### src/rtl/arbiter_rr_hold.sv
// arbiter_rr_hold: registered N-way arbiter. Fixed-priority or round-robin selection.
// The grant is held across a multi-cycle transaction and released on done, on the
// owner's request dropping, or when a hold timeout expires.
module arbiter_rr_hold #(
  parameter int unsigned REQ_WIDTH = 8,
  parameter int unsigned RR_MODE   = 1,
  parameter int unsigned MAX_HOLD  = 16
) (
  input  logic                         clk,
  input  logic                         rst,
  input  logic [REQ_WIDTH-1:0]         req,
  input  logic                         done,
  output logic [REQ_WIDTH-1:0]         gnt,
  output logic                         gnt_vld,
  output logic [$clog2(REQ_WIDTH)-1:0] gnt_id,
  output logic                         timeout
);

  localparam int unsigned IW  = $clog2(REQ_WIDTH);
  localparam int unsigned CW  = (MAX_HOLD == 0) ? 1 : $clog2(MAX_HOLD + 1);
  localparam int unsigned LIM = (MAX_HOLD == 0) ? 0 : MAX_HOLD - 1;
  localparam logic [IW-1:0] LAST_ID = IW'(REQ_WIDTH - 1);
  localparam logic [CW-1:0] CNT_LIM = CW'(LIM);

  typedef enum logic {
    IDLE = 1'b0,
    OWN  = 1'b1
  } state_e;

  state_e               state_q;
  logic [REQ_WIDTH-1:0] gnt_q;
  logic                 gnt_vld_q;
  logic [IW-1:0]        gnt_id_q;
  logic [IW-1:0]        ptr_q;
  logic                 timeout_q;
  logic [CW-1:0]        cnt_q;

  logic [REQ_WIDTH-1:0] cand;
  logic                 own_req;
  logic                 at_limit;
  logic                 rel;
  logic                 to_only;
  logic                 win_vld;
  logic [IW-1:0]        win_id;
  logic [IW-1:0]        ptr_d;
  logic [REQ_WIDTH-1:0] win_gnt;

  // Release decision for the current owner; the owner is excluded from re-arbitration
  always_comb begin
    own_req  = req[gnt_id_q];
    at_limit = (MAX_HOLD != 0) && (cnt_q == CNT_LIM);
    rel      = done || !own_req || at_limit;
    to_only  = at_limit && !done && own_req;
    cand     = (state_q == OWN) ? (req & ~gnt_q) : req;
  end

  // Winner selection: lowest index first, or upward from ptr with wrap-around
  always_comb begin
    int unsigned pos;
    win_vld = 1'b0;
    win_id  = '0;
    pos     = 0;
    for (int unsigned k = 0; k < REQ_WIDTH; k++) begin
      if (RR_MODE != 0) begin
        pos = 32'(ptr_q) + k;
        if (pos >= REQ_WIDTH) pos = pos - REQ_WIDTH;
      end else begin
        pos = k;
      end
      if (!win_vld && cand[IW'(pos)]) begin
        win_vld = 1'b1;
        win_id  = IW'(pos);
      end
    end
    ptr_d   = (win_id == LAST_ID) ? '0 : win_id + 1'b1;
    win_gnt = {{(REQ_WIDTH-1){1'b0}}, 1'b1} << win_id;
  end

  // Ownership FSM with registered grant, pointer, hold counter and timeout pulse
  always_ff @(posedge clk) begin
    if (rst) begin
      state_q   <= IDLE;
      gnt_q     <= '0;
      gnt_vld_q <= 1'b0;
      gnt_id_q  <= '0;
      ptr_q     <= '0;
      timeout_q <= 1'b0;
      cnt_q     <= '0;
    end else begin
      timeout_q <= 1'b0;
      case (state_q)
        IDLE: begin
          if (win_vld) begin
            state_q   <= OWN;
            gnt_q     <= win_gnt;
            gnt_vld_q <= 1'b1;
            gnt_id_q  <= win_id;
            cnt_q     <= '0;
            if (RR_MODE != 0) ptr_q <= ptr_d;
          end
        end
        OWN: begin
          if (rel) begin
            timeout_q <= to_only;
            cnt_q     <= '0;
            if (win_vld) begin
              gnt_q     <= win_gnt;
              gnt_vld_q <= 1'b1;
              gnt_id_q  <= win_id;
              if (RR_MODE != 0) ptr_q <= ptr_d;
            end else begin
              state_q   <= IDLE;
              gnt_q     <= '0;
              gnt_vld_q <= 1'b0;
              gnt_id_q  <= '0;
            end
          end else if ((MAX_HOLD != 0) && (cnt_q != CNT_LIM)) begin
            cnt_q <= cnt_q + 1'b1;
          end
        end
        default: state_q <= IDLE;
      endcase
    end
  end

  assign gnt     = gnt_q;
  assign gnt_vld = gnt_vld_q;
  assign gnt_id  = gnt_id_q;
  assign timeout = timeout_q;

endmodule

### config.mk
export PLATFORM = asap7
export DESIGN_NAME = arbiter_rr_hold
export DESIGN_NICKNAME = d
export VERILOG_FILES = /design/src/rtl/arbiter_rr_hold.sv
export SDC_FILE = /design/constraint.sdc
export NUM_CORES = 1
export LEC_CHECK = 0
export BUFFER_PORTS_ARGS = -buffer_cell BUFx4_ASAP7_75t_R
export CORE_ASPECT_RATIO = 0.9
export CORE_MARGIN = 1.5
export CORE_UTILIZATION = 60
export CORNER = BC
export DETAILED_ROUTE_END_ITERATION = 7
export GPL_ROUTABILITY_DRIVEN = 0
export MAX_ROUTING_LAYER = M5
export PLACE_DENSITY = 0.82
export SYNTH_ARGS = -nofsm -noshare
export SYNTH_HDL_FRONTEND = slang
export SYNTH_SLANG_ARGS = --single-unit
### constraint.sdc
# times in ps, capacitances in fF
create_clock -name clk -period 977 [get_ports clk]
set_clock_uncertainty 15 [all_clocks]
set_input_delay 146.55 -clock clk [delete_from_list [all_inputs] [get_ports clk]]
set_output_delay 146.55 -clock clk [all_outputs]
set_load 0.5 [all_outputs]
* After elaboration in Yosys (flattened, before gate mapping)
Cells that the tools add are included.
Storage, ports and cells: bits in writable memories 0, output and inout port bits 13, input bits 11, memory bits (read-only) 0, register bits 22, latch bits 0, memories kept 0
Cells by class: mux-type cells 65, shift operators 1, equality and inequality tests 6, magnitude comparators 17, div/mod/pow operators 0, bitwise logic cells 4, $mul 0, add/sub/neg operators 17, reduce and logical (&&, ||, !) cells 23
Operators by type and width (count):
- $mux 3 | 22
- $lt 3x4->1 const B | 9
- $mux 8 | 4
- $ge 4x4->1 const B | 7
- $bmux 1 s3 | 9
- $sub 3x1->3 const B | 8
- $mux 1 | 21
- $add 3x3->4 const B | 4
- $pmux 8 s2 | 1
- $mux 5 | 3
- $pmux 3 s2 | 2
- $pmux 5 s2 | 1
- $logic_and 1x1->1 | 9
- $logic_not 1->1 | 9
- $add 3x2->4 const B | 2
- $and 8x8->8 | 1
- $not 8->8 | 1
- $shl 1x3->8 const A | 1
- $add 5x1->5 const B | 1
- $eq 5x4->1 const B | 1
- $ne 5x4->1 const B | 1
- $add 3x1->4 const B | 1
- $ge 3x4->1 const B | 1
- $pmux 1 s2 | 2
- 9 further kinds | 12

* Longest topological paths before layout
depth after elaboration 32, depth in mapped cells 15

* Worst setup path before layout
Ideal clock, no wire load.
kind input port to flip-flop, start in req[7], end reg gnt_vld_q (netlist: gnt_vld), cell stages on the path 13, data arrival time 386.8 ps, setup slack 560.3 ps, path buffers 3, data required time 947.1 ps, cells stage by stage OR2x2 > OA211x2 > AO32x1 > BUFx6f > OAI21x1 > OA21x2 > AND5x2 > AND2x4 > AO21x1 > BUFx6f > BUFx12f > AO21x1 > AND2x4
Between the ends: cells in the longest elaborated chain, start to end 29, elaborated cells between the ends (all ways) 51
RTL lines:
- start: declaration | line 11 | input logic [REQ_WIDTH-1:0] req,
- $and 8x8->8 | line 54 | cand = (state_q == OWN) ? (req & ~gnt_q) : req;
- $mux 8 | line 54
- $bmux 1 s3 | line 70 | if (!win_vld && cand[IW'(pos)]) begin
- $mux 1 (implied by the code) | line 70
- $mux 1 | line 70
- $logic_not 1->1 | line 70
- $logic_and 1x1->1 | line 70
- $mux 1 | line 70
- (+13 left out)
- $logic_and 1x1->1 | line 70
- $mux 1 | line 70
- $logic_not 1->1 | line 70
- $logic_and 1x1->1 | line 70
- $mux 1 | line 70
- $mux 1 | line 106 | if (win_vld) begin
- $mux 1 | line 103 | if (rel) begin
- $pmux 1 s2 | line 91 | case (state_q)
- end signal: assignment | line 96 | gnt_vld_q <= 1'b1;
- end signal: assignment | line 108 | gnt_vld_q <= 1'b1;
- end signal: assignment | line 114 | gnt_vld_q <= 1'b0;
- end: declaration | line 32 | logic gnt_vld_q;
Parallel ways exist; a longest one is shown, timed or not. The select of a mux whose other input is x is not followed. A chain may end at the register's enable or synchronous reset.

* Final worst setup path
start reg ptr_q[0], end reg gnt_vld_q (netlist: gnt_vld)
Between the ends: cells in the longest elaborated chain, start to end 29, elaborated cells between the ends (all ways) 74
RTL lines:
- start: declaration | line 34 | logic [IW-1:0] ptr_q;
- start signal: assignment | line 99 | if (RR_MODE != 0) ptr_q <= ptr_d;
- start signal: assignment | line 110 | if (RR_MODE != 0) ptr_q <= ptr_d;
- parallel branches: the longest is 25 deep, another holds $add 3x1->4
- $mux 1 * | line 70
- $mux 1 | line 106
- $mux 1 | line 103
- $pmux 1 s2 | line 91
Mark *: on every way between the ends. The select of a mux whose other input is x is not followed.

==> run_results.csv <==
group,metric,value,unit
cells_and_area,area_delta_synth_final,6.833,%
sta,timing.fmax,2244,MHz
cells_and_area,seqCellArea,6.415,um^2
clock_tree,h-tree-depth,1,
sta,finalCritPeriodShare,0.4562,
worst_setup_path,start_kind,"flop",
worst_setup_path,required,991,ps
cells_and_area,multi_input_area,24.74,um^2
logic_synthesis,ys_types,36,
worst_setup_path,cp_max_fo,28,
worst_setup_path,crit_buf_inv,1,
drt,avgViaCountPerCell,7.980,
clock_tree,cts-root-buf,"BUFx2",
drt,vias,2793,
cells_and_area,nets,310,
cells_and_area,fill_cells,323,
global_routing,grt_pass1_vias,2501,
drt,routed_wl,708,um
worst_setup_path,path_cells,"INVx3, OA211x2, AO32x1, OAI21x1, OA21x2, AND5x2, AND2x4, AO21x1, AO21x1, AND2x4",
worst_setup_path,worst_setup_path_end_kind,"flop",
place,place_inst,346,
global_routing,grt_start_max_net_pins,29,
clock_tree,cts_tree,"done",
clock_tree,postCtsSetupBuffers,0,
worst_setup_path,slowest_stage,"DFFHQNx1",
worst_setup_path,crit_path_max_incr_delay,106,ps
logic_synthesis,ys_ff_latch,22,
place,hpwlAfterDp,555.3,um
worst_setup_path,crit_family,"compound AO/OA/AOI/OAI gates",
clock_tree,cts_sinks,22,
pwr,internal-power,0.2083,mW
clock_tree,clock_latency,36,ps
pwr,peakVddDrop,2.451,mV
sta,hold_viol,0,
pwr,clkPwrFrac,0.043,
sta,worst_pin_slew,157.3,ps
global_routing,grt_usage,0.09894,
clock_tree,clock_path_buffers,2,
logic_synthesis,yosysSeqAreaShare,0.1879,
sta,setup_viol,0,
clock_tree,cts_buffers,3,
logic_synthesis,async_reset_ff_frac,0,
pwr,leakage,22.92,nW
drt,wl_per_cell,2.023,um
drt,drt_iter0_drc,109,
logic_synthesis,syn-num-nets,296,
pwr,p_switching,0.1971,mW
pwr,combPwrFrac,0.797,
cells_and_area,layout.cells.non_filler,350,
sta,maxSlewViolCount,0,
global_routing,grt_pass1_wl,1.141,mm
clock_tree,clk_pin_slew,29,ps
worst_setup_path,rrSetupSlack,531,ps
floorplanning,io_pins,24,
sta,setup_tns,0,ps
sta,rsz0062_at_grt,"false",
pwr,p_per_area,11110,mW/mm^2
clock_tree,cts-resized-gates,0,
sta,holdWs,27.76,ps
global_routing,grt-ovfl-total,0,
floorplanning,core,55.72,um^2
worst_setup_path,arrival,459,ps
sta,max_slew_margin,0.5085,
logic_synthesis,avgSynthCellArea,0.1198,um^2
drt,final_antenna_net_count,0,
pwr,sw_frac_of_total,0.4862,
job,maxCapViolCount,0,
sta,fin_crit,445.7,ps
floorplanning,die_height,10.16,um
cells_and_area,drive_above_1_share,0.3289,
logic_synthesis,ys.flop_type,"DFFHQNx1",
status,status,"completed",
min_path,hp-class,"reg2reg",
floorplanning,start_util,0.6128,
logic_synthesis,syn-instance-count,285,
floorplanning,dieArea,111.2,um^2
floorplanning,fp-row-count,26,
pwr,seqPwrFrac,0.160,
drt,drc,0,
cells_and_area,diodes,0,
floorplanning,die_w,10.95,um
clock_tree,cts_hold_buf,0,
worst_setup_path,critPathKind,"reg2reg",
logic_synthesis,synth_warnings,1,
place,port_buffers,23,
logic_synthesis,syn_area,34.15,um^2
drt,firstDrtPassIters,4,
-- Yosys cell counts (7+ instances only) --
cell / count / area (um^2)
OA21x2: 10 / 1.021
NAND2x1: 24 / 2.100
AO21x1: 21 / 1.837
INVx1: 24 / 1.050
AOI21x1: 19 / 2.216
DFFHQNx1: 22 / 6.415
AO32x1: 8 / 0.9331
OR3x1: 23 / 2.012
OAI21x1: 13 / 1.516
OA211x2: 17 / 1.983
AND2x2: 18 / 1.575
AO221x1: 7 / 1.021
AND3x1: 10 / 0.8748
-- metal layers --
layer / part of all wire / track usage / routed length (um) / vias up
M3: 0.49 / 0.1626 / 350 / 227
M5: 0.027 / 0.01231 / 19 / 0
M6: 0 / - / 0 / 0
M1: - / - / - / 1075
M4: 0.10 / 0.01031 / 73 / 23
M2: 0.37 / 0.1783 / 265 / 1468
M7: 0 / - / 0 / -
-- per-stage QoR --
step / utilization / worst slack (ps) / total power, mW / area (um^2)
after global placement: 0.6486 / 511.9 / 0.3832 / 36.14
after CTS: 0.6546 / 534.2 / 0.4021 / 36.48
after floorplan: - / 560.3 / 0.3622 / 34.15
after global routing: 0.6546 / 519.2 / 0.4181 / 36.48
after detailed placement: 0.6486 / 511.3 / 0.3849 / 36.14
final: 0.6546 / 531.3 / 0.4054 / 36.48
-- cells in the final DEF (no fill, tap or decap), types with 3 or more instances in the layout --
master,n
AND4x1,5
INVx1,24
NOR2x1,5
AO21x1,21
BUFx2,3
DFFHQNx1,22
AND3x1,10
OAI21x1,13
AO22x1,4
NAND3x1,5
AO221x1,7
OA211x2,17
NAND2x1,24
XNOR2x2,6
OA21x2,10
OR2x2,5
BUFx4,23
AOI21x1,19
OR4x1,4
AO211x2,5
AO32x1,8
OR3x1,23
AND2x2,18
-- power groups by stage --
stage | clock (mW) | combinational [mW] | sequential [mW]
floorplan | 0 | 0.307 | 0.0549
global placement | 0 | 0.317 | 0.0661
detailed placement | 0 | 0.318 | 0.0664
CTS | 0.0174 | 0.320 | 0.0649
global route | 0.0182 | 0.334 | 0.0658
finish | 0.0174 | 0.323 | 0.0649
-- flip-flops by register name, indices dropped and copies added, names as in the netlist --
| signal | count |
|---|---|
| gnt | 8 |
| cnt_q | 5 |
| gnt_id | 3 |
| ptr_q | 3 |
| gnt_vld | 1 |
| state_q | 1 |
| timeout | 1 |
-- cells by family (layout without fill, tap and decap cells) --
group,count (synthesis),count (layout),synth area share
XOR/XNOR,8,8,0.03757
buffers and inverters,39,52,0.08753
AO/OA/AOI/OAI,110,110,0.3864
flip-flops,22,22,0.1879
AND/OR/NAND/NOR,106,106,0.3006
-- worst paths after layout --
kind | end | depth (start not counted) | startpoint
min reg2reg | cnt_q[4] | 1 | cnt_q[4]
min | cnt_q[4] | 1 | cnt_q[4]
max | gnt_vld | 10 | ptr_q[0]
max reg2reg | gnt_vld | 10 | ptr_q[0]
-- area by class of cell --
type                    count  share of cell area
flip-flops and latches     22              0.1759
clock buffers               4            0.009193
well taps                  52             0.04157
inverters                  25             0.03078
repair buffers             23             0.06435
multi-input cells         224              0.6783
No activity file was read; power rests on OpenSTA's default activity.
